File: src/rtl/fetch_ctrl_pkg.sv
// Shared types and constants for the instruction fetch sequencer.
// Latency: n/a (declarations only).
// Backpressure: n/a.
package fetch_ctrl_pkg;

    typedef enum logic [1:0] {
        RESET_WAIT = 2'd0,
        REQ        = 2'd1,
        HOLD       = 2'd2,
        DRAIN      = 2'd3
    } fetch_state_t;

    // Every instruction occupies one aligned 4-byte word.
    localparam int INSTR_BYTES = 4;

    // Value shown on the instruction bus before the first fetch lands.
    localparam int RESET_INSTR = 0;

endpackage

File: src/rtl/fetch_ctrl_if.sv
// Bundle of the fetch sequencer's redirect, memory and IF/ID signals.
// Latency: n/a (wiring only).
// Backpressure: i_stall_d holds the IF/ID stage; the memory side is req/ack.
interface fetch_ctrl_if
    import fetch_ctrl_pkg::*;
#(
    parameter int P_DATA_WIDTH = 32,
    parameter int PC_WIDTH     = 10,
    parameter int P_CNT_WIDTH  = 16
);
    logic                    i_stall_d;
    logic                    i_pcsrc_e;
    logic [PC_WIDTH:0]       i_pctarget_e;
    logic                    o_mem_req;
    logic [PC_WIDTH:0]       o_mem_addr;
    logic                    i_mem_ack;
    logic [P_DATA_WIDTH-1:0] i_mem_rdata;
    logic                    o_valid_f;
    logic [P_DATA_WIDTH-1:0] o_instr_f;
    logic [PC_WIDTH:0]       o_pc_f;
    logic [PC_WIDTH:0]       o_pc4_f;
    logic                    o_busy_f;
    logic [P_CNT_WIDTH-1:0]  o_wait_cnt;

    // The fetch sequencer side.
    modport master (
        input  i_stall_d, i_pcsrc_e, i_pctarget_e, i_mem_ack, i_mem_rdata,
        output o_mem_req, o_mem_addr, o_valid_f, o_instr_f, o_pc_f, o_pc4_f,
               o_busy_f, o_wait_cnt
    );

    // The surrounding pipeline / memory side.
    modport slave (
        output i_stall_d, i_pcsrc_e, i_pctarget_e, i_mem_ack, i_mem_rdata,
        input  o_mem_req, o_mem_addr, o_valid_f, o_instr_f, o_pc_f, o_pc4_f,
               o_busy_f, o_wait_cnt
    );
endinterface

File: src/rtl/fetch_ctrl_pc_gen.sv
// Fetch PC register, pending redirect target register and the +4 adder.
// Latency: loads take effect on the next clock; fetch_pc4 is combinational.
// Backpressure: none; the sequencer only pulses loads when the PC may advance.
module fetch_ctrl_pc_gen
    import fetch_ctrl_pkg::*;
#(
    parameter int PC_WIDTH   = 10,
    parameter int P_RESET_PC = 0
) (
    input  logic              i_clk,
    input  logic              i_rst_n,
    input  logic              load_next,
    input  logic              load_target,
    input  logic              latch_target,
    input  logic [PC_WIDTH:0] target,
    output logic [PC_WIDTH:0] fetch_pc,
    output logic [PC_WIDTH:0] fetch_pc4
);
    localparam logic [PC_WIDTH:0] ALIGN_MASK = ~((PC_WIDTH+1)'(INSTR_BYTES - 1));
    localparam logic [PC_WIDTH:0] RESET_PC   = (PC_WIDTH+1)'(P_RESET_PC) & ALIGN_MASK;
    localparam logic [PC_WIDTH:0] PC_STEP    = (PC_WIDTH+1)'(INSTR_BYTES);

    logic [PC_WIDTH:0] fetch_pc_q;
    logic [PC_WIDTH:0] target_q;
    logic [PC_WIDTH:0] target_aligned;
    logic [PC_WIDTH:0] pending_target;

    // A redirect arriving this cycle is newer than anything already latched.
    assign target_aligned = target & ALIGN_MASK;
    assign pending_target = latch_target ? target_aligned : target_q;
    assign fetch_pc       = fetch_pc_q;
    assign fetch_pc4      = fetch_pc_q + PC_STEP;

    // Target capture and PC update; a redirect load beats sequential advance.
    always_ff @(posedge i_clk or negedge i_rst_n) begin
        if (!i_rst_n) begin
            fetch_pc_q <= RESET_PC;
            target_q   <= '0;
        end else begin
            if (latch_target) begin
                target_q <= target_aligned;
            end
            if (load_target) begin
                fetch_pc_q <= pending_target;
            end else if (load_next) begin
                fetch_pc_q <= fetch_pc4;
            end
        end
    end
endmodule

File: src/rtl/fetch_ctrl.sv
// Fetch sequencer: owns the PC and walks a req/ack instruction memory port.
// Latency: o_valid_f rises the cycle after i_mem_ack; zero-wait memory gives 1 instr / 2 cycles.
// Backpressure: i_stall_d freezes the held instruction; redirects squash wrong-path fetches.
module fetch_ctrl
    import fetch_ctrl_pkg::*;
#(
    parameter int P_DATA_WIDTH = 32,
    parameter int PC_WIDTH     = 10,
    parameter int P_RESET_PC   = 0,
    parameter int P_CNT_WIDTH  = 16
) (
    input  logic          i_clk,
    input  logic          i_rst_n,
    fetch_ctrl_if.master  bus
);
    localparam logic [P_CNT_WIDTH-1:0] CNT_ONE = P_CNT_WIDTH'(1);

    fetch_state_t      state;
    logic              load_next;
    logic              load_target;
    logic              latch_target;
    logic              mem_busy;
    logic [PC_WIDTH:0] fetch_pc;
    logic [PC_WIDTH:0] fetch_pc4;

    fetch_ctrl_pc_gen #(
        .PC_WIDTH   (PC_WIDTH),
        .P_RESET_PC (P_RESET_PC)
    ) u_pc_gen (
        .i_clk        (i_clk),
        .i_rst_n      (i_rst_n),
        .load_next    (load_next),
        .load_target  (load_target),
        .latch_target (latch_target),
        .target       (bus.i_pctarget_e),
        .fetch_pc     (fetch_pc),
        .fetch_pc4    (fetch_pc4)
    );

    // The address stays on fetch_pc for the whole request, so it cannot move before ack.
    assign mem_busy       = (state == REQ) || (state == DRAIN);
    assign bus.o_mem_req  = mem_busy;
    assign bus.o_busy_f   = mem_busy;
    assign bus.o_mem_addr = fetch_pc;

    // PC control: which events move fetch_pc and when a redirect target is captured.
    always_comb begin
        load_next    = 1'b0;
        load_target  = 1'b0;
        latch_target = 1'b0;
        case (state)
            REQ: begin
                latch_target = bus.i_pcsrc_e;
                load_target  = bus.i_mem_ack & bus.i_pcsrc_e;
            end
            HOLD: begin
                latch_target = bus.i_pcsrc_e;
                load_target  = bus.i_pcsrc_e;
                load_next    = ~bus.i_pcsrc_e & ~bus.i_stall_d;
            end
            DRAIN: begin
                latch_target = bus.i_pcsrc_e;
                load_target  = bus.i_mem_ack;
            end
            default: ;
        endcase
    end

    // Sequencer state, the IF/ID holding registers and the saturating wait counter.
    always_ff @(posedge i_clk or negedge i_rst_n) begin
        if (!i_rst_n) begin
            state          <= RESET_WAIT;
            bus.o_valid_f  <= 1'b0;
            bus.o_instr_f  <= P_DATA_WIDTH'(RESET_INSTR);
            bus.o_pc_f     <= '0;
            bus.o_pc4_f    <= '0;
            bus.o_wait_cnt <= '0;
        end else begin
            if (mem_busy && (bus.o_wait_cnt != '1)) begin
                bus.o_wait_cnt <= bus.o_wait_cnt + CNT_ONE;
            end
            case (state)
                RESET_WAIT: state <= REQ;
                REQ: begin
                    if (bus.i_mem_ack) begin
                        if (!bus.i_pcsrc_e) begin
                            bus.o_valid_f <= 1'b1;
                            bus.o_instr_f <= bus.i_mem_rdata;
                            bus.o_pc_f    <= fetch_pc;
                            bus.o_pc4_f   <= fetch_pc4;
                            state         <= HOLD;
                        end
                    end else if (bus.i_pcsrc_e) begin
                        state <= DRAIN;
                    end
                end
                HOLD: begin
                    if (bus.i_pcsrc_e || !bus.i_stall_d) begin
                        bus.o_valid_f <= 1'b0;
                        state         <= REQ;
                    end
                end
                DRAIN: begin
                    if (bus.i_mem_ack) begin
                        state <= REQ;
                    end
                end
                default: state <= RESET_WAIT;
            endcase
        end
    end
endmodule

File: src/flat_wrapper.sv
// flat-port wrapper written by rule: the top's interface ports become plain ports
module fetch_ctrl_flat import fetch_ctrl_pkg::*;
#(
    parameter int P_DATA_WIDTH = 32,
    parameter int PC_WIDTH     = 10,
    parameter int P_RESET_PC   = 0,
    parameter int P_CNT_WIDTH  = 16
)
  (i_clk, i_rst_n, bus_i_stall_d, bus_i_pcsrc_e, bus_i_pctarget_e, bus_i_mem_ack, bus_i_mem_rdata, bus_o_mem_req, bus_o_mem_addr, bus_o_valid_f, bus_o_instr_f, bus_o_pc_f, bus_o_pc4_f, bus_o_busy_f, bus_o_wait_cnt);
  fetch_ctrl_if #(.P_DATA_WIDTH(P_DATA_WIDTH), .PC_WIDTH(PC_WIDTH), .P_CNT_WIDTH(P_CNT_WIDTH)) bus_i ();
  input  logic i_clk;
  input  logic i_rst_n;
  input wire logic [$bits(bus_i.i_stall_d)-1:0] bus_i_stall_d;
  input wire logic [$bits(bus_i.i_pcsrc_e)-1:0] bus_i_pcsrc_e;
  input wire logic [$bits(bus_i.i_pctarget_e)-1:0] bus_i_pctarget_e;
  input wire logic [$bits(bus_i.i_mem_ack)-1:0] bus_i_mem_ack;
  input wire logic [$bits(bus_i.i_mem_rdata)-1:0] bus_i_mem_rdata;
  output wire logic [$bits(bus_i.o_mem_req)-1:0] bus_o_mem_req;
  output wire logic [$bits(bus_i.o_mem_addr)-1:0] bus_o_mem_addr;
  output wire logic [$bits(bus_i.o_valid_f)-1:0] bus_o_valid_f;
  output wire logic [$bits(bus_i.o_instr_f)-1:0] bus_o_instr_f;
  output wire logic [$bits(bus_i.o_pc_f)-1:0] bus_o_pc_f;
  output wire logic [$bits(bus_i.o_pc4_f)-1:0] bus_o_pc4_f;
  output wire logic [$bits(bus_i.o_busy_f)-1:0] bus_o_busy_f;
  output wire logic [$bits(bus_i.o_wait_cnt)-1:0] bus_o_wait_cnt;
  assign bus_i.i_stall_d = bus_i_stall_d;
  assign bus_i.i_pcsrc_e = bus_i_pcsrc_e;
  assign bus_i.i_pctarget_e = bus_i_pctarget_e;
  assign bus_i.i_mem_ack = bus_i_mem_ack;
  assign bus_i.i_mem_rdata = bus_i_mem_rdata;
  assign bus_o_mem_req = bus_i.o_mem_req;
  assign bus_o_mem_addr = bus_i.o_mem_addr;
  assign bus_o_valid_f = bus_i.o_valid_f;
  assign bus_o_instr_f = bus_i.o_instr_f;
  assign bus_o_pc_f = bus_i.o_pc_f;
  assign bus_o_pc4_f = bus_i.o_pc4_f;
  assign bus_o_busy_f = bus_i.o_busy_f;
  assign bus_o_wait_cnt = bus_i.o_wait_cnt;
  fetch_ctrl #(.P_DATA_WIDTH(P_DATA_WIDTH), .PC_WIDTH(PC_WIDTH), .P_RESET_PC(P_RESET_PC), .P_CNT_WIDTH(P_CNT_WIDTH)) u_core (.i_clk(i_clk), .i_rst_n(i_rst_n), .bus(bus_i));
endmodule
File: config.mk
export PLATFORM = asap7
export DESIGN_NAME = fetch_ctrl_flat
export DESIGN_NICKNAME = d
export VERILOG_FILES = /design/src/rtl/fetch_ctrl_pkg.sv /design/src/rtl/fetch_ctrl_if.sv /design/src/rtl/fetch_ctrl_pc_gen.sv /design/src/rtl/fetch_ctrl.sv /design/src/flat_wrapper.sv
export SDC_FILE = /design/constraint.sdc
export NUM_CORES = 1
export LEC_CHECK = 0
export CAP_MARGIN = 20
export CORE_UTILIZATION = 30
export CORNER = BC
export DETAILED_ROUTE_END_ITERATION = 10
export DONT_BUFFER_PORTS = 1
export GPL_TIMING_DRIVEN = 0
export PLACE_DENSITY = 0.54
export SLEW_MARGIN = 25
export SYNTH_ARGS = -nofsm -noshare
export SYNTH_HDL_FRONTEND = slang
export SYNTH_SLANG_ARGS = --single-unit
File: constraint.sdc
# times in ps, capacitances in fF
create_clock -name i_clk -period 253 [get_ports i_clk]
set_input_delay 25.3 -clock i_clk [delete_from_list [all_inputs] [get_ports i_clk]]
set_output_delay 25.3 -clock i_clk [all_outputs]
set_load 5 [all_outputs]
==> results.cfg, run 1 <==
[synthesis]
yosys_register_bits = 93
synthCells = 426
synth-seq-area-share_pct = 55.88
synthDistinctLibCells = 29
syn-cell-area_sq_um = 63.09
syn_avg_cell_area_sq_um = 0.1481
yosys_warnings = 1

[clock_network]
clk_latency_ps = 49
clock_sink_count = 93
clock_tree.root_cell = BUFx4
clkSlewWorstSetupHoldPaths_ps = 22
post-cts-setup-buffers = 0
htree_levels = 3
numCtsBuffers = 9
cts_tree = done
cts_buffer_depth = 2

[worst_setup_path]
crit_chain = OR5x1 > OR4x2 > OR2x6 > OR4x1 > XNOR2x1
start_kind = flop
crit_path_max_incr_delay_ps = 58
worst-endpoint-arrival_ps = 264
crit_slowest_cell = DFFASRHQNx1
critPathMaxFanout = 6
required_ps = 288
path_class = reg -> reg
crit_path_end_kind = flop

[cells_and_area]
layout-drive-gt1-share_pct = 34.71
diodes = 0
area_delta_synth_final_pct = 25.26
final_area_sq_um = 79.02
nets = 671

[timing]
slew_violations = 0
timing.final.ws_setup_ps = 23.48
fin_tns_setup_ps = 0
setup_viol = 0
clock_skew_ps = 4.059
relSlewSlack_pct = 58.34
hold_viol = 0
timing.final.crit_share_pct = 90.72
rsz0062_at_grt = false
worst_slew_pin_slew_ps = 133.3
period_needed_ps = 229.5
fmax_mhz = 4357

[power]
p_clk_share_pct = 17.6
swShare_pct = 41.90
pwr-share-seq_pct = 41.1
p_comb_share_pct = 41.3
p_leak_nw = 36.08
p_int_w = 0.001175
ir_drop_mv = 4.338
p_switching_w = 0.0008473
p_per_area_nw_per_um2 = 25590

[flow_run]
drv_cap = 0

[floorplan]
die_w_um = 16.50
core_area_sq_um = 207.1
io_pins = 132
rows = 53
die_h_um = 16.50
die_area_sq_um = 272.3
start_util_pct = 30.46

[detailed_routing]
vias_per_cell = 5.965
routed_wl_um = 1378
dr.pass1.iters = 2
routedWlPerCell_um = 1.877
top_layer = M5
drc = 0
postRouteAntennaNets = 0
vias = 4378
drt-m2-wl_um = 489
wl_m4_um = 172
drtIter0Drc = 59
wl_m3_um = 638

[placement]
dp_hpwl_um = 983.1
place.gp.congestion = 0.5362
dp_slack_ps = 27.77
io_buffers = 0
placed_cell_area_sq_um = 70.20

[global_routing]
grt_overflow = 0
grt_pass1_wl_um = 2107
grt_max_degree = 82
grt_pass1_vias = 4154
gr-usage-all-layers_pct = 6.194

[outcome]
outcome = complete, no violations

[min_path]
min_path_type = in -> reg
[placed cells by master, fill, tap and decap left out, drive strengths merged, types with 2 or more instances in the layout]
master and instances:
AO21 52, OR5 2, BUF 130, OR3 10
OAI21 5, AOI21 3, NOR2 21, OR4 11
OR2 5, INV 90, NAND2 17, AND3 5
AND2 38, DFFASRHQN 93, OA21 22, AO221 7
AO22 2, AND4 2, TIEHI 93, XNOR2 16
[registers in the layout, indices dropped and copies added, names as in the netlist]
name and cells:
u_core.bus.o_instr_f 32, u_core.bus.o_pc4_f 11, u_core.bus.o_pc_f 9, u_core.bus.o_valid_f 1, u_core.bus.o_wait_cnt 16, u_core.state 2
u_core.u_pc_gen.fetch_pc 11, u_core.u_pc_gen.target_q 11
[cells in the mapped netlist (all sizes together)]
cell | instances | area share, %
XNOR2 | 16 | 4.1
AOI21 | 3 | 0.55
OA21 | 22 | 3.6
AND3 | 5 | 0.69
OR2 | 5 | 0.83
OAI21 | 5 | 0.92
DFFASRHQN | 93 | 56
OR3 | 10 | 1.5
AO32 | 1 | 0.18
INV | 87 | 6.0
AO21 | 52 | 7.2
OA211 | 1 | 0.18
AND2 | 38 | 5.3
AO222 | 1 | 0.28
TIEHI | 1 | 0.069
NAND2 | 17 | 2.4
NOR3 | 1 | 0.25
BUF | 23 | 2.7
AO22 | 2 | 0.42
NOR2 | 21 | 2.9
AND4 | 2 | 0.32
OR4 | 11 | 1.8
AO221 | 7 | 1.6
OR5 | 2 | 0.37
[cells by family after synthesis]
kind of cell / after synthesis / synth area share [%]
simple gates: 112 / 16.32
buf+inv: 110 / 8.690
compound gates: 94 / 14.93
flops: 93 / 55.88
xor+xnor: 16 / 4.114
other cells: 1 / 0.06933
[worst paths after layout]
kind	start	endpoint	slack [ps]	cells after the start
max	u_core.bus.o_wait_cnt[1]	u_core.bus.o_wait_cnt[13]	23	5
min	bus_i_pctarget_e[7]	u_core.u_pc_gen.target_q[7]	3	3
max reg2reg	u_core.bus.o_wait_cnt[1]	u_core.bus.o_wait_cnt[13]	23	5
min reg2reg	u_core.u_pc_gen.target_q[0]	u_core.u_pc_gen.target_q[0]	38	1
max in group asynchronous	i_rst_n	u_core.bus.o_wait_cnt[9]	196	4
min in group asynchronous	i_rst_n	u_core.u_pc_gen.target_q[5]	6	3
[cell type report]
type / instances / area [sq um]
tap: 106 / 3.091
fill: 994 / 128.1
clock buffer: 13 / 1.575
inverter: 87 / 3.805
sequential: 93 / 35.25
tie: 93 / 4.068
multi-input combinational: 222 / 22.31
buffer: 23 / 1.677
timing repair buffer: 94 / 6.955
clock inverter: 3 / 0.2916
[per-layer routing]
layer	vias up	GRT usage, %
M1	1631	-
M2	2407	12.96
M3	264	12.28
M4	76	2.565
M5	0	2.690
M6	0	0
M7	-	0
[power groups by stage]
stage | combinational, W | sequential (W) | clock, W
after floorplan | 0.000726 | 0.000834 | 0
after global placement | 0.000785 | 0.000847 | 0
after detailed placement | 0.000788 | 0.000847 | 0
after CTS | 0.000845 | 0.000832 | 0.000365
after global routing | 0.000872 | 0.000842 | 0.000381
final | 0.000835 | 0.000831 | 0.000356
[metrics by stage]
step | std cells | util, % | total power (W) | hold WS [ps]
2_1_floorplan | 518 | - | 0.001560 | 8.397
3_3_place_gp | 624 | 33.90 | 0.001632 | 16.26
3_5_place_dp | 624 | 33.90 | 0.001635 | 16.45
4_1_cts | 734 | 38.16 | 0.002041 | 0.9061
5_1_grt | 734 | 38.16 | 0.002095 | 0.1013
6_report | 734 | 38.16 | 0.002022 | 2.553
[worst max-delay path, delay by kind of cell (launching register included)]
kind	cells	cell delay (ps)
xor gates and xnor gates	1	10
DFF	1	58
and+or+nand+nor	4	145
[timing repair]
action	4_1_cts	5_1_grt
hold buffers	94	0
hold endpoints to repair	146	0
endpoints found under the setup margin	0	0
Power figures use the tool's default switching activity.
==> run 2, diff against run 1 <==
- CORE_MARGIN: default -> 1.5
==> run 2 against run 1 <==
Net effect: setup slack gained 0.27 ps; register-to-register slack is essentially flat; hold slack gained 0.44 ps; fmax grew 0.12%; power grew 0.27%; sequential share of layout area shrank 0.11 points; wire length grew 6.5%; final cell count shrank 0.14%; core utilization grew 0.091 points; clock skew shrank 0.81 ps; largest power group unchanged; highest routed layer unchanged.
==> results.cfg, run 2 (synthesis results as in run 1) <==
[detailed_routing]
drc = 0
routed_wl_um = 1468
drtIter0Drc = 72
vias_per_cell = 6.016
routedWlPerCell_um = 2.003
vias = 4410
dr.pass1.iters = 4
postRouteAntennaNets = 0

[power]
ir_drop_mv = 4.361
p_leak_nw = 36.30
p_per_area_nw_per_um2 = 25600

[timing]
setup_viol = 0
clock_skew_ps = 3.248
period_needed_ps = 229.3
relSlewSlack_pct = 69.52
timing.final.crit_share_pct = 90.61
slew_violations = 0
rsz0062_at_grt = false
worst_slew_pin_slew_ps = 97.53
timing.final.ws_setup_ps = 23.74
hold_viol = 0
fmax_mhz = 4362
fin_tns_setup_ps = 0

[floorplan]
start_util_pct = 30.46
die_h_um = 17.50
core_area_sq_um = 207.1
die_area_sq_um = 306.3
rows = 53
die_w_um = 17.50
io_pins = 132

[cells_and_area]
final_common_cell = BUFx2
largest_register = u_core.bus.o_instr_f
top_regs = u_core.bus.o_instr_f x32, u_core.bus.o_wait_cnt x16
mostFrequentLayoutCells = BUFx2 (116), DFFASRHQNx1 (93), TIEHIx1 (93)
area_delta_synth_final_pct = 25.56
fill_cells = 1031
layout-drive-gt1-share_pct = 34.61
largest_reg_flops = 32
nets = 671
diodes = 0

[clock_network]
numCtsBuffers = 9
clkSlewWorstSetupHoldPaths_ps = 20
cts_buffer_depth = 2
clock_sink_count = 93
clock_tree.root_cell = BUFx4
clk_latency_ps = 49
htree_levels = 3
cts_tree = done

[worst_setup_path]
ff2ff_path_depth = 5
crit_path_end_kind = flop
crit-reg2reg-launch = u_core.bus.o_wait_cnt[1]
path_class = reg -> reg
r2r_end = u_core.bus.o_wait_cnt[13]
required_ps = 288
reg2reg_slack_ps = 24
critPathMaxFanout = 6
worst-endpoint-arrival_ps = 264
start_kind = flop

[placement]
dp_slack_ps = 26.55
place.gp.congestion = 0.5355
dp_hpwl_um = 1063
io_buffers = 0

[min_path]
holdCritStartpoint = bus_i_pctarget_e[2]
hold_depth = 3
hold_end = u_core.u_pc_gen.target_q[2]
min_path_type = in -> reg

[global_routing]
grt_pass1_vias = 4218
grt_overflow = 0
grt_util_m4_pct = 2.429
m3_usage_pct = 11.39
use_m2_pct = 11.67
grt_busiest_layer = M2
grt_max_degree = 94
grt_pass1_wl_um = 2199
gr-usage-all-layers_pct = 5.706

[outcome]
outcome = complete, no violations

[flow_run]
drv_cap = 0
[run 2: cell count changes in the layout (fill, tap and decap cells not counted), sizes merged]
cell | before | now
INV | 90 | 89
[run 2: final cells by class]
cell class | count | area, sq um | area share, %
Timing Repair Buffer | 94 | 7.203 | 9.093
Sequential cell | 93 | 35.25 | 44.51
Tap cell | 106 | 3.091 | 3.902
Buffer | 23 | 1.677 | 2.117
Tie cell | 93 | 4.068 | 5.135
Multi-Input combinational cell | 222 | 22.31 | 28.16
Clock inverter | 2 | 0.1750 | 0.2209
Inverter | 87 | 3.805 | 4.804
Clock buffer | 13 | 1.633 | 2.061
[run 2: timing repair]
action                                 in CTS  in global routing
setup buffers                               0                  0
hold buffers                               91                  2
endpoints found under the hold margin     146                 13
[run 2: critical path: stages, from the launching register on]
cell,delay [ps]
DFFASRHQNx1,58
OR5x1,49
OR4x2,42
OR2x6,24
OR4x1,30
XNOR2x1,10
[run 2: worst max path at each step]
stage / start / depth (start not counted) / to / slack, ps
4_1_cts: u_core.bus.o_wait_cnt[1] / 5 / u_core.bus.o_wait_cnt[13] / 23
6_report: u_core.bus.o_wait_cnt[1] / 5 / u_core.bus.o_wait_cnt[13] / 24
3_5_place_dp: u_core.bus.o_wait_cnt[1] / 5 / u_core.bus.o_wait_cnt[13] / 27
2_1_floorplan: u_core.bus.o_wait_cnt[1] / 5 / u_core.bus.o_wait_cnt[13] / 38
3_3_place_gp: u_core.bus.o_wait_cnt[1] / 5 / u_core.bus.o_wait_cnt[13] / 28
5_1_grt: u_core.bus.o_wait_cnt[1] / 5 / u_core.bus.o_wait_cnt[13] / 17
[run 2: report_power, final]
group          switching, W  internal (W)  total (W)
sequential         0.000107      0.000725   0.000832
combinational      0.000553      0.000290   0.000843
clock              0.000186      0.000166   0.000353
total              0.000846       0.00118    0.00203
[run 2: per-layer routing]
metal | vias to the layer above | wire, um
M4 | 88 | 153
M5 | 0 | 87
M7 | - | 0
M1 | 1630 | -
M3 | 259 | 688
M6 | 0 | 0
M2 | 2433 | 538
[run 2: metrics by stage]
stage	utilization (%)	instance area, sq um	std cells	hold slack (ps)	power (W)
4_1_cts	38.02	78.75	730	0.007445	0.002045
3_3_place_gp	33.90	70.20	624	16.29	0.001638
5_1_grt	38.25	79.21	733	0.1290	0.002099
2_1_floorplan	-	67.11	518	8.397	0.001560
6_report	38.25	79.21	733	2.992	0.002028
3_5_place_dp	33.90	70.20	624	16.25	0.001642
==> run 3, diff against run 2 <==
- CORE_UTILIZATION: 30 -> 63
- PLACE_DENSITY: 0.54 -> 0.89
==> run 3 against run 2 <==
Net effect: setup slack got worse by 4.4 ps; combinational power rose by 0.5%; clock power fell by 23%; die area fell by 45%; final cell count fell by 3.3%; largest cell class unchanged; clock-buffer cell count fell by 3; global-route usage rose by 4.3 points.
==> results.cfg, run 3 (synthesis results as in run 1) <==
[outcome]
outcome = complete, no violations

[timing]
slew_violations = 0
rsz0062_at_grt = false
worst_slew_pin_slew_ps = 149.6
timing.final.crit_share_pct = 92.34
hold-worst-slack_ps = 5.810
fmax_mhz = 4280
period_needed_ps = 233.6
setup_viol = 0
fin_tns_setup_ps = 0
hold_viol = 0
clock_skew_ps = 5.184
relSlewSlack_pct = 53.26

[clock_network]
numCtsBuffers = 9
cts_tree = done
clock_tree.root_cell = BUFx2
clock_sink_count = 93
cts_buffer_depth = 2
htree_levels = 3
clk_latency_ps = 50
clkSlewWorstSetupHoldPaths_ps = 35
post-cts-setup-buffers = 0

[cells_and_area]
largest_register = u_core.bus.o_instr_f
top_regs = u_core.bus.o_instr_f x32, u_core.bus.o_wait_cnt x16
area_delta_synth_final_pct = 24.45
final_common_cell = BUFx2
nets = 680
utilization_pct = 80.86
layout-drive-gt1-share_pct = 35.64
diodes = 0
mostFrequentLayoutCells = BUFx2 (135), DFFASRHQNx1 (93), TIEHIx1 (93)
largest_reg_flops = 32

[detailed_routing]
dr.pass1.iters = 4
drtIter0Drc = 65
drc = 0
postRouteAntennaNets = 0
routed_wl_um = 1408
routedWlPerCell_um = 1.986
vias_per_cell = 6.437
vias = 4564

[placement]
dp_hpwl_um = 952.1
place.gp.congestion = 0.5545
io_buffers = 0

[min_path]
hold_depth = 3
min_path_type = in -> reg
hold_end = u_core.state[0]
holdCritStartpoint = bus_i_pcsrc_e

[worst_setup_path]
worst-endpoint-arrival_ps = 269
crit_slowest_cell = DFFASRHQNx1
ff2ff_path_depth = 5
path_class = reg -> reg
crit-reg2reg-launch = u_core.bus.o_wait_cnt[1]
reg2reg_slack_ps = 19
crit_path_end_kind = flop
required_ps = 288
start_kind = flop
crit_chain = OR5x1 > OR4x2 > OR2x6 > OR4x1 > XNOR2x1
r2r_end = u_core.bus.o_wait_cnt[13]
crit_path_max_incr_delay_ps = 61
critPathMaxFanout = 6

[global_routing]
grt_max_degree = 73
grt_pass1_wl_um = 2153
grt_pass1_vias = 4268
gr-usage-all-layers_pct = 10.03
grt_overflow = 0

[power]
ir_drop_mv = 9.115
p_leak_nw = 35.84
p_per_area_nw_per_um2 = 24890

[floorplan]
io_pins = 132
rows = 36
die_area_sq_um = 169.2
core_area_sq_um = 97.10
start_util_pct = 64.97
die_h_um = 13.01
die_w_um = 13.01

[flow_run]
drv_cap = 0
-- run 3: routing by layer --
metal  up-vias  routed length (um)  GRT usage (%)
M7           -                   0              0
M6           0                   0              0
M5           0                  79          3.380
M4          84                 228          4.455
M3         425                 681          20.83
M2        2405                 418          20.58
M1        1650                   -              -
-- run 3: worst max path at each step --
stage,start,end,slack (ps),cells past startpoint
after floorplan,u_core.bus.o_wait_cnt[1],u_core.bus.o_wait_cnt[13],38,5
after CTS,u_core.bus.o_wait_cnt[1],u_core.bus.o_wait_cnt[13],21,5
final,u_core.bus.o_wait_cnt[1],u_core.bus.o_wait_cnt[13],19,5
after global routing,u_core.bus.o_wait_cnt[1],u_core.bus.o_wait_cnt[13],14,5
after global placement,u_core.bus.o_wait_cnt[1],u_core.bus.o_wait_cnt[13],31,5
after detailed placement,u_core.bus.o_wait_cnt[1],u_core.bus.o_wait_cnt[13],30,5
-- run 3: layout make-up --
type,count,area [sq um]
Tap cell,72,2.100
Buffer,23,1.677
Fill cell,409,18.59
Tie cell,93,4.068
Clock inverter,6,0.9623
Clock buffer,10,0.7290
Inverter,87,3.805
Multi-Input combinational cell,222,22.31
Sequential cell,93,35.25
Timing Repair Buffer,103,7.611
-- run 3: critical path, delay by kind of cell (launching register included) --
kind	cells	cell delay (ps)
flops	1	61
simple gates	4	145
xor+xnor	1	10
-- run 3: power by group --
group / switching [W] / internal (W) / total (W) / leakage, nW
logic: 0.000556 / 0.000291 / 0.000847 / 24.3
registers: 0.000111 / 0.000725 / 0.000836 / 10.6
clock network: 0.000199 / 0.0000722 / 0.000271 / 0.851
-- run 3: metrics by stage --
stage / instance area [sq um] / total power [W] / cells / setup WS (ps)
6_report: 78.51 / 0.001954 / 709 / 19.37
5_1_grt: 78.51 / 0.002013 / 709 / 14.28
4_1_cts: 78.08 / 0.001949 / 703 / 21.36
3_5_place_dp: 69.21 / 0.001636 / 590 / 29.61
3_3_place_gp: 69.21 / 0.001624 / 590 / 31.02
2_1_floorplan: 67.11 / 0.001560 / 518 / 37.78
-- run 3: what timing repair did --
action | 4_1_cts | 5_1_grt
endpoints found under the hold margin | 146 | 6
setup endpoints to repair | 0 | 0
hold buffers | 97 | 6
